[src/rtl/rs_age_ordered.sv]
// Age-ordered reservation station for one functional unit: oldest-ready-first issue, broadcast wakeup, full flush.
// Optional RS_WAKEUP_BYPASS_EN: same-cycle broadcasts also make entries ready and are forwarded to the issue outputs.
`ifndef ROB_IDX_SIZE
`define ROB_IDX_SIZE 5
`endif
`ifndef GPR_SIZE
`define GPR_SIZE 32
`endif

package rs_age_ordered_pkg;
   typedef logic [3:0] fu_op_t;
   typedef logic [3:0] nzcv_t;
   typedef logic [3:0] cond_t;
endpackage

module rs_age_ordered
   import rs_age_ordered_pkg::*;
#(
   parameter int RS_SIZE      = 8,
   parameter int RS_IDX_SIZE  = $clog2(RS_SIZE),
   parameter int NUM_BCAST    = 2,
   parameter int ROB_IDX_SIZE = `ROB_IDX_SIZE,
   parameter int GPR_SIZE     = `GPR_SIZE
) (
   input  logic                              in_clk,
   input  logic                              in_rst_n,
   input  logic                              in_disp_valid,
   output logic                              out_disp_ready,
   input  fu_op_t                            in_disp_op,
   input  logic [ROB_IDX_SIZE-1:0]           in_disp_dst_rob_index,
   input  logic                              in_disp_a_valid,
   input  logic                              in_disp_b_valid,
   input  logic [GPR_SIZE-1:0]               in_disp_a_value,
   input  logic [GPR_SIZE-1:0]               in_disp_b_value,
   input  logic [ROB_IDX_SIZE-1:0]           in_disp_a_rob_index,
   input  logic [ROB_IDX_SIZE-1:0]           in_disp_b_rob_index,
   input  logic                              in_disp_uses_nzcv,
   input  logic                              in_disp_set_nzcv,
   input  logic                              in_disp_nzcv_valid,
   input  nzcv_t                             in_disp_nzcv,
   input  logic [ROB_IDX_SIZE-1:0]           in_disp_nzcv_rob_index,
   input  cond_t                             in_disp_cond,
   input  logic [NUM_BCAST-1:0]              in_bcast_valid,
   input  logic [NUM_BCAST*ROB_IDX_SIZE-1:0] in_bcast_index,
   input  logic [NUM_BCAST*GPR_SIZE-1:0]     in_bcast_value,
   input  logic [NUM_BCAST-1:0]              in_bcast_set_nzcv,
   input  logic [NUM_BCAST*4-1:0]            in_bcast_nzcv,
   input  logic                              in_flush,
   input  logic                              in_fu_ready,
   output logic                              out_issue_valid,
   output fu_op_t                            out_issue_op,
   output logic [GPR_SIZE-1:0]               out_issue_val_a,
   output logic [GPR_SIZE-1:0]               out_issue_val_b,
   output logic [ROB_IDX_SIZE-1:0]           out_issue_dst_rob_index,
   output nzcv_t                             out_issue_nzcv,
   output logic                              out_issue_set_nzcv,
   output cond_t                             out_issue_cond,
   output logic [RS_IDX_SIZE:0]              out_occupancy
);

   localparam logic [RS_IDX_SIZE:0] RS_FULL = (RS_IDX_SIZE+1)'(RS_SIZE);

   typedef struct packed {
      logic                    valid;
      logic [RS_IDX_SIZE-1:0]  age;
      fu_op_t                  op;
      logic [ROB_IDX_SIZE-1:0] dst;
      logic                    aValid;
      logic [GPR_SIZE-1:0]     aValue;
      logic [ROB_IDX_SIZE-1:0] aTag;
      logic                    bValid;
      logic [GPR_SIZE-1:0]     bValue;
      logic [ROB_IDX_SIZE-1:0] bTag;
      logic                    usesNzcv;
      logic                    setNzcv;
      logic                    nzcvValid;
      nzcv_t                   nzcv;
      logic [ROB_IDX_SIZE-1:0] nzcvTag;
      cond_t                   cond;
   } entry_t;

   entry_t               entry_q [RS_SIZE];
   entry_t               entry_d [RS_SIZE];
   logic [RS_IDX_SIZE:0] occ_q, occ_d;

   logic [RS_SIZE-1:0]     aHit, bHit, fHit, entryReady;
   logic [GPR_SIZE-1:0]    aWake [RS_SIZE];
   logic [GPR_SIZE-1:0]    bWake [RS_SIZE];
   nzcv_t                  fWake [RS_SIZE];
   logic                   dispAHit, dispBHit, dispFHit;
   logic [GPR_SIZE-1:0]    dispAWake, dispBWake;
   nzcv_t                  dispFWake;
   logic                   selFound;
   logic [RS_IDX_SIZE-1:0] selIdx, selAge, freeIdx, dispAge;
   logic                   issueFire, dispFire;

   // Ports are scanned from the top down so the lowest-numbered matching port overwrites the rest.
   function automatic logic [GPR_SIZE:0] matchValue(
      input logic [ROB_IDX_SIZE-1:0]           tag,
      input logic [NUM_BCAST-1:0]              bv,
      input logic [NUM_BCAST*ROB_IDX_SIZE-1:0] bi,
      input logic [NUM_BCAST*GPR_SIZE-1:0]     bd
   );
      logic [GPR_SIZE:0] r;
      r = '0;
      for (int p = NUM_BCAST-1; p >= 0; p--) begin
         if (bv[p] && (bi[p*ROB_IDX_SIZE +: ROB_IDX_SIZE] == tag)) begin
            r = {1'b1, bd[p*GPR_SIZE +: GPR_SIZE]};
         end
      end
      return r;
   endfunction

   function automatic logic [4:0] matchFlags(
      input logic [ROB_IDX_SIZE-1:0]           tag,
      input logic [NUM_BCAST-1:0]              bv,
      input logic [NUM_BCAST*ROB_IDX_SIZE-1:0] bi,
      input logic [NUM_BCAST-1:0]              bs,
      input logic [NUM_BCAST*4-1:0]            bn
   );
      logic [4:0] r;
      r = '0;
      for (int p = NUM_BCAST-1; p >= 0; p--) begin
         if (bv[p] && bs[p] && (bi[p*ROB_IDX_SIZE +: ROB_IDX_SIZE] == tag)) begin
            r = {1'b1, bn[p*4 +: 4]};
         end
      end
      return r;
   endfunction

   // Broadcast matches for every stored entry and for the incoming dispatch; hits count only for waiting fields.
   always_comb begin
      for (int i = 0; i < RS_SIZE; i++) begin
         {aHit[i], aWake[i]} = matchValue(entry_q[i].aTag, in_bcast_valid, in_bcast_index, in_bcast_value);
         {bHit[i], bWake[i]} = matchValue(entry_q[i].bTag, in_bcast_valid, in_bcast_index, in_bcast_value);
         {fHit[i], fWake[i]} = matchFlags(entry_q[i].nzcvTag, in_bcast_valid, in_bcast_index,
                                          in_bcast_set_nzcv, in_bcast_nzcv);
         aHit[i] = aHit[i] & entry_q[i].valid & ~entry_q[i].aValid;
         bHit[i] = bHit[i] & entry_q[i].valid & ~entry_q[i].bValid;
         fHit[i] = fHit[i] & entry_q[i].valid & ~entry_q[i].nzcvValid;
`ifdef RS_WAKEUP_BYPASS_EN
         entryReady[i] = entry_q[i].valid & (entry_q[i].aValid | aHit[i]) & (entry_q[i].bValid | bHit[i])
                       & (~entry_q[i].usesNzcv | entry_q[i].nzcvValid | fHit[i]);
`else
         entryReady[i] = entry_q[i].valid & entry_q[i].aValid & entry_q[i].bValid
                       & (~entry_q[i].usesNzcv | entry_q[i].nzcvValid);
`endif
      end
      {dispAHit, dispAWake} = matchValue(in_disp_a_rob_index, in_bcast_valid, in_bcast_index, in_bcast_value);
      {dispBHit, dispBWake} = matchValue(in_disp_b_rob_index, in_bcast_valid, in_bcast_index, in_bcast_value);
      {dispFHit, dispFWake} = matchFlags(in_disp_nzcv_rob_index, in_bcast_valid, in_bcast_index,
                                         in_bcast_set_nzcv, in_bcast_nzcv);
   end

   // Oldest ready entry wins; ages are unique so the first strict minimum is the only one.
   always_comb begin
      selFound = 1'b0;
      selIdx   = '0;
      selAge   = '0;
      for (int i = 0; i < RS_SIZE; i++) begin
         if (entryReady[i] && (!selFound || (entry_q[i].age < selAge))) begin
            selFound = 1'b1;
            selIdx   = RS_IDX_SIZE'(i);
            selAge   = entry_q[i].age;
         end
      end
   end

   always_comb begin
      freeIdx = '0;
      for (int i = RS_SIZE-1; i >= 0; i--) begin
         if (!entry_q[i].valid) begin
            freeIdx = RS_IDX_SIZE'(i);
         end
      end
   end

   always_comb begin
      out_issue_op            = '0;
      out_issue_val_a         = '0;
      out_issue_val_b         = '0;
      out_issue_dst_rob_index = '0;
      out_issue_nzcv          = '0;
      out_issue_set_nzcv      = 1'b0;
      out_issue_cond          = '0;
      if (selFound) begin
         out_issue_op            = entry_q[selIdx].op;
         out_issue_dst_rob_index = entry_q[selIdx].dst;
         out_issue_set_nzcv      = entry_q[selIdx].setNzcv;
         out_issue_cond          = entry_q[selIdx].cond;
`ifdef RS_WAKEUP_BYPASS_EN
         out_issue_val_a = entry_q[selIdx].aValid    ? entry_q[selIdx].aValue : aWake[selIdx];
         out_issue_val_b = entry_q[selIdx].bValid    ? entry_q[selIdx].bValue : bWake[selIdx];
         out_issue_nzcv  = (entry_q[selIdx].nzcvValid || !fHit[selIdx]) ? entry_q[selIdx].nzcv : fWake[selIdx];
`else
         out_issue_val_a = entry_q[selIdx].aValue;
         out_issue_val_b = entry_q[selIdx].bValue;
         out_issue_nzcv  = entry_q[selIdx].nzcv;
`endif
      end
   end

   assign out_issue_valid = selFound;
   assign out_disp_ready  = (occ_q != RS_FULL);
   assign out_occupancy   = occ_q;
   assign issueFire       = selFound & in_fu_ready;
   assign dispFire        = in_disp_valid & out_disp_ready;
   // A new entry is younger than everything that survives this cycle's issue.
   assign dispAge         = RS_IDX_SIZE'(occ_q - (RS_IDX_SIZE+1)'(issueFire));

   always_comb begin
      occ_d = occ_q;
      for (int i = 0; i < RS_SIZE; i++) begin
         entry_d[i] = entry_q[i];
      end
      if (in_flush) begin
         occ_d = '0;
         for (int i = 0; i < RS_SIZE; i++) begin
            entry_d[i].valid = 1'b0;
            entry_d[i].age   = '0;
         end
      end else begin
         for (int i = 0; i < RS_SIZE; i++) begin
            if (aHit[i]) begin
               entry_d[i].aValid = 1'b1;
               entry_d[i].aValue = aWake[i];
            end
            if (bHit[i]) begin
               entry_d[i].bValid = 1'b1;
               entry_d[i].bValue = bWake[i];
            end
            if (fHit[i]) begin
               entry_d[i].nzcvValid = 1'b1;
               entry_d[i].nzcv      = fWake[i];
            end
            if (issueFire && entry_q[i].valid && (entry_q[i].age > selAge)) begin
               entry_d[i].age = entry_q[i].age - RS_IDX_SIZE'(1);
            end
         end
         if (issueFire) begin
            entry_d[selIdx].valid = 1'b0;
         end
         if (dispFire) begin
            entry_d[freeIdx].valid     = 1'b1;
            entry_d[freeIdx].age       = dispAge;
            entry_d[freeIdx].op        = in_disp_op;
            entry_d[freeIdx].dst       = in_disp_dst_rob_index;
            entry_d[freeIdx].aValid    = in_disp_a_valid | dispAHit;
            entry_d[freeIdx].aValue    = in_disp_a_valid ? in_disp_a_value : dispAWake;
            entry_d[freeIdx].aTag      = in_disp_a_rob_index;
            entry_d[freeIdx].bValid    = in_disp_b_valid | dispBHit;
            entry_d[freeIdx].bValue    = in_disp_b_valid ? in_disp_b_value : dispBWake;
            entry_d[freeIdx].bTag      = in_disp_b_rob_index;
            entry_d[freeIdx].usesNzcv  = in_disp_uses_nzcv;
            entry_d[freeIdx].setNzcv   = in_disp_set_nzcv;
            entry_d[freeIdx].nzcvValid = in_disp_nzcv_valid | dispFHit;
            entry_d[freeIdx].nzcv      = in_disp_nzcv_valid ? in_disp_nzcv : dispFWake;
            entry_d[freeIdx].nzcvTag   = in_disp_nzcv_rob_index;
            entry_d[freeIdx].cond      = in_disp_cond;
         end
         occ_d = occ_q + (RS_IDX_SIZE+1)'(dispFire) - (RS_IDX_SIZE+1)'(issueFire);
      end
   end

   always_ff @(posedge in_clk) begin
      if (!in_rst_n) begin
         occ_q <= '0;
         for (int i = 0; i < RS_SIZE; i++) begin
            entry_q[i] <= '0;
         end
      end else begin
         occ_q <= occ_d;
         for (int i = 0; i < RS_SIZE; i++) begin
            entry_q[i] <= entry_d[i];
         end
      end
   end

endmodule

[config.mk]
export PLATFORM = asap7
export DESIGN_NAME = rs_age_ordered
export DESIGN_NICKNAME = d
export VERILOG_FILES = /design/src/rtl/rs_age_ordered.sv
export SDC_FILE = /design/constraint.sdc
export NUM_CORES = 2
export LEC_CHECK = 0
export ABC_AREA = 1
export BUFFER_PORTS_ARGS = -buffer_cell BUFx2_ASAP7_75t_R
export CAP_MARGIN = 10
export CORE_UTILIZATION = 30
export CORNER = BC
export DETAILED_ROUTE_END_ITERATION = 6
export GPL_TIMING_DRIVEN = 0
export PLACE_DENSITY = 0.43
export SLEW_MARGIN = 10
export SYNTH_ARGS = -nofsm -noshare
export SYNTH_HDL_FRONTEND = slang
export SYNTH_SLANG_ARGS = --single-unit
[constraint.sdc]
# times in ps, capacitances in fF
create_clock -name in_clk -period 2440 [get_ports in_clk]
set_clock_uncertainty 10 [all_clocks]
set_input_delay 488 -clock in_clk [delete_from_list [all_inputs] [get_ports in_clk]]
set_output_delay 488 -clock in_clk [all_outputs]
set_load 5 [all_outputs]
==> flow_summary_export.csv <==
group,metric,value,unit
status,outcome,"completed",
cells_and_area,drive_above_1_share,35.0,%
power_and_ir_drop,powerDensity,1330,mW/mm^2
cts,cts_tree,"built",
floorplanning,die_x,57.0,um
cts,clockRootBuffer,"BUFx16f",
setup_path,crit_slowest_cell,"BUFx2",
hold_path,holdPathStages,1,
cts,clock_sinks,844,
power_and_ir_drop,p_total,1.29,mW
power_and_ir_drop,ir_drop,1.06,mV
global_route,grt.total_usage,17.5,%
cells_and_area,nNetsFinal,7990,
logic_synthesis,synthCells,7514,
sta,tns,0,ps
logic_synthesis,yosysTopAreaCell,"DFFHQNx1",
placed_design,dpl.hpwl,38100,um
floorplanning,io_pins,280,
setup_path,crit_path_frequent_cell,"OAI21x1",
placed_design,io_buffer_count,229,
cts,clk_pin_slew,14,ps
floorplanning,die_y,57.0,um
global_route,grt_max_degree,23,
sta,period_share,64.7,%
floorplanning,rows,203,
drt,route.detailed.drc,0,
drt,vias,87924,
drt,ant_nets,0,
hold_path,hold_path.class,"reg2reg",
sta,drv_slew,0,
drt,drt-initial-drc-count,2528,
sta,holdWs,28.2,ps
cts,clock_latency,86,ps
logic_synthesis,synth_nets,7707,
logic_synthesis,ys.warnings.count,1,
sta,period_minus_slack,1578,ps
cts,cts.hold.buffers_added,0,
placed_design,gp_congestion,0.678,
sta,hold_viol,0,
setup_path,ff2ff_setup_slack,1501,ps
sta,slew_headroom,60.6,%
global_route,grt_pass1_wl,62800,um
logic_synthesis,synth_top_area_share,27.1,%
setup_path,end_kind,"output port",
setup_path,required,1942,ps
logic_synthesis,synth_area_leaders,"DFFHQNx1 27%, AO32x1 9.5%, NAND2x1 7.5%",
setup_path,r2r_cells,36,
cells_and_area,stdcell_area,973,um^2
cells_and_area,num_antenna_cells,0,
sta,max_freq,634,MHz
sta,setup_viol,0,
floorplanning,design.die.area,0.00325,mm^2
logic_synthesis,synth.ff_latch_count,844,
global_route,use_m3,34.0,%
placed_design,place_area,943,um^2
drt,via_per_inst,10.4,
drt,avgRoutedWirePerCell,5.96,um
setup_path,crit_fanout,10,
sta,rsz0062_at_grt,"false",
global_route,grt-busiest-layer,"M2",
logic_synthesis,synth.distinct_cells,40,
power_and_ir_drop,leakagePower,673,nW
global_route,first_global_vias,70232,
run,cap_violations,0,
cts,numCtsBuffers,52,
setup_path,max_stage_delay,48,ps
cells_and_area,area_delta_synth_final,7.15,%
sta,worstMarginPinSlew,126,ps
logic_synthesis,yosysSeqAreaShare,27.1,%
floorplanning,start_util,30.1,%
cts,cts_resized,0,
setup_path,crit_arrival,1080,ps
logic_synthesis,synth_area_per_cell,0.121,um^2
logic_synthesis,syn_area,908,um^2
cts,clockBufferDepth,3,
global_route,grt_overflow_total,0,
setup_path,worstSetupPathType,"reg2out",
global_route,use_m4,9.13,%
floorplanning,core-area,0.00301,mm^2
drt,firstDrtPassIters,7,
cts,cts_htree_levels,2,
setup_path,crit_path_start_kind,"flip-flop",
cts,cts_setup_buffers,0,
cells_and_area,nFillCells,14665,
global_route,m2_usage,36.8,%
drt,drt_wl_total,50400,um
registers in the layout (all words and copies together) (netlist names):
signal         flops
entry_q          840
out_occupancy      4
cell families after synthesis:
| logic type | after synthesis | share of synthesized area (%) |
|---|---|---|
| and+or+nand+nor | 1632 | 16.5 |
| DFF | 844 | 27.1 |
| xor gates and xnor gates | 264 | 4.66 |
| adders and majority gates | 1 | 0.0225 |
| AOI/OAI and AO/OA | 3305 | 41.7 |
| buffers and inverters | 1468 | 10.0 |
synthesized netlist by cell type, drive strengths merged:
cell / count
AND2: 243
OR2: 1
AO221: 69
NAND2: 781
AND4: 5
AOI22: 25
AND3: 177
AO21: 497
OR3: 19
XNOR2: 31
NOR2: 311
INV: 608
AO32: 742
DFFHQN: 844
AOI221: 35
OA21: 412
XOR2: 233
OA22: 53
OR5: 2
OA211: 567
OAI21: 358
AND5: 4
BUF: 860
NOR3: 25
OR4: 12
NAND3: 52
AOI21: 378
AOI211: 83
OAI22: 30
AO22: 56
FA: 1
power breakdown:
group	leakage, nW	switching (mW)	internal, mW
clock	30.4	0.226	0.356
sequential	139	0.00528	0.529
combinational	504	0.118	0.0588
layout make-up:
| cell class | instances | area (um^2) | share of cell area (%) |
|---|---|---|---|
| plain buffers | 860 | 64.3 | 6.61 |
| clock buffers | 83 | 28.9 | 2.97 |
| clock inverters | 13 | 1.57 | 0.162 |
| inverters | 608 | 26.7 | 2.75 |
| multi-input cells | 5202 | 571 | 58.7 |
| flip-flops and latches | 844 | 246 | 25.3 |
| well taps | 611 | 17.8 | 1.83 |
| repair buffers | 229 | 16.7 | 1.72 |
layout by cell type, fill, tap and decap left out, types with 2 or more instances in the layout:
master,count
OA22x2,53
OAI21x1,358
NAND2x2,4
AND2x2,243
BUFx4f,13
NOR2x1,306
OR5x1,2
INVx2,9
AOI21x1,378
NOR3x1,24
NAND2x1,777
AO22x1,56
NOR2x2,5
AND3x1,177
XNOR2x2,31
AND5x1,4
OR4x1,12
NAND3x1,52
DFFHQNx1,844
AO32x1,742
OA211x2,567
INVx1,599
BUFx2,1029
XOR2x2,233
AND4x1,5
AOI22x1,25
BUFx6f,9
BUFx3,52
BUFx12,9
AO21x1,496
OR3x1,19
OAI22x1,30
INVx3,10
BUFx16f,5
AOI211x1,83
BUFx24,54
AO221x1,69
OA21x2,412
AOI221x1,35
stage by stage:
step	worst slack, ps	util (%)	std cells
after floorplan	1186	-	7514
after global placement	967	31.3	8354
after detailed placement	961	31.3	8354
after CTS	865	32.3	8450
after global routing	824	32.3	8450
final	862	32.3	8450
routing by layer:
metal	wire, um	part of all wire [%]	up-vias
M1	-	-	27813
M2	17600	35	49890
M3	22700	45	8618
M4	7100	14	1497
M5	2680	5.3	74
M6	119	0.24	32
M7	157	0.31	-
critical path: cells and delay by family (launching register included):
kind | cells | cell delay [ps]
buffers and inverters | 5 | 189
AOI/OAI and AO/OA | 16 | 390
and+or+nand+nor | 15 | 305
DFF | 1 | 47
path summary, 6_finish.rpt:
path                   from            endpoint
min          entry_q[3][95]      entry_q[3][95]
max          entry_q[1][15]  out_issue_val_b[7]
min reg2reg  entry_q[3][95]      entry_q[3][95]
max reg2reg  entry_q[0][91]     entry_q[2][104]
No activity file was read; power rests on OpenSTA's default activity.
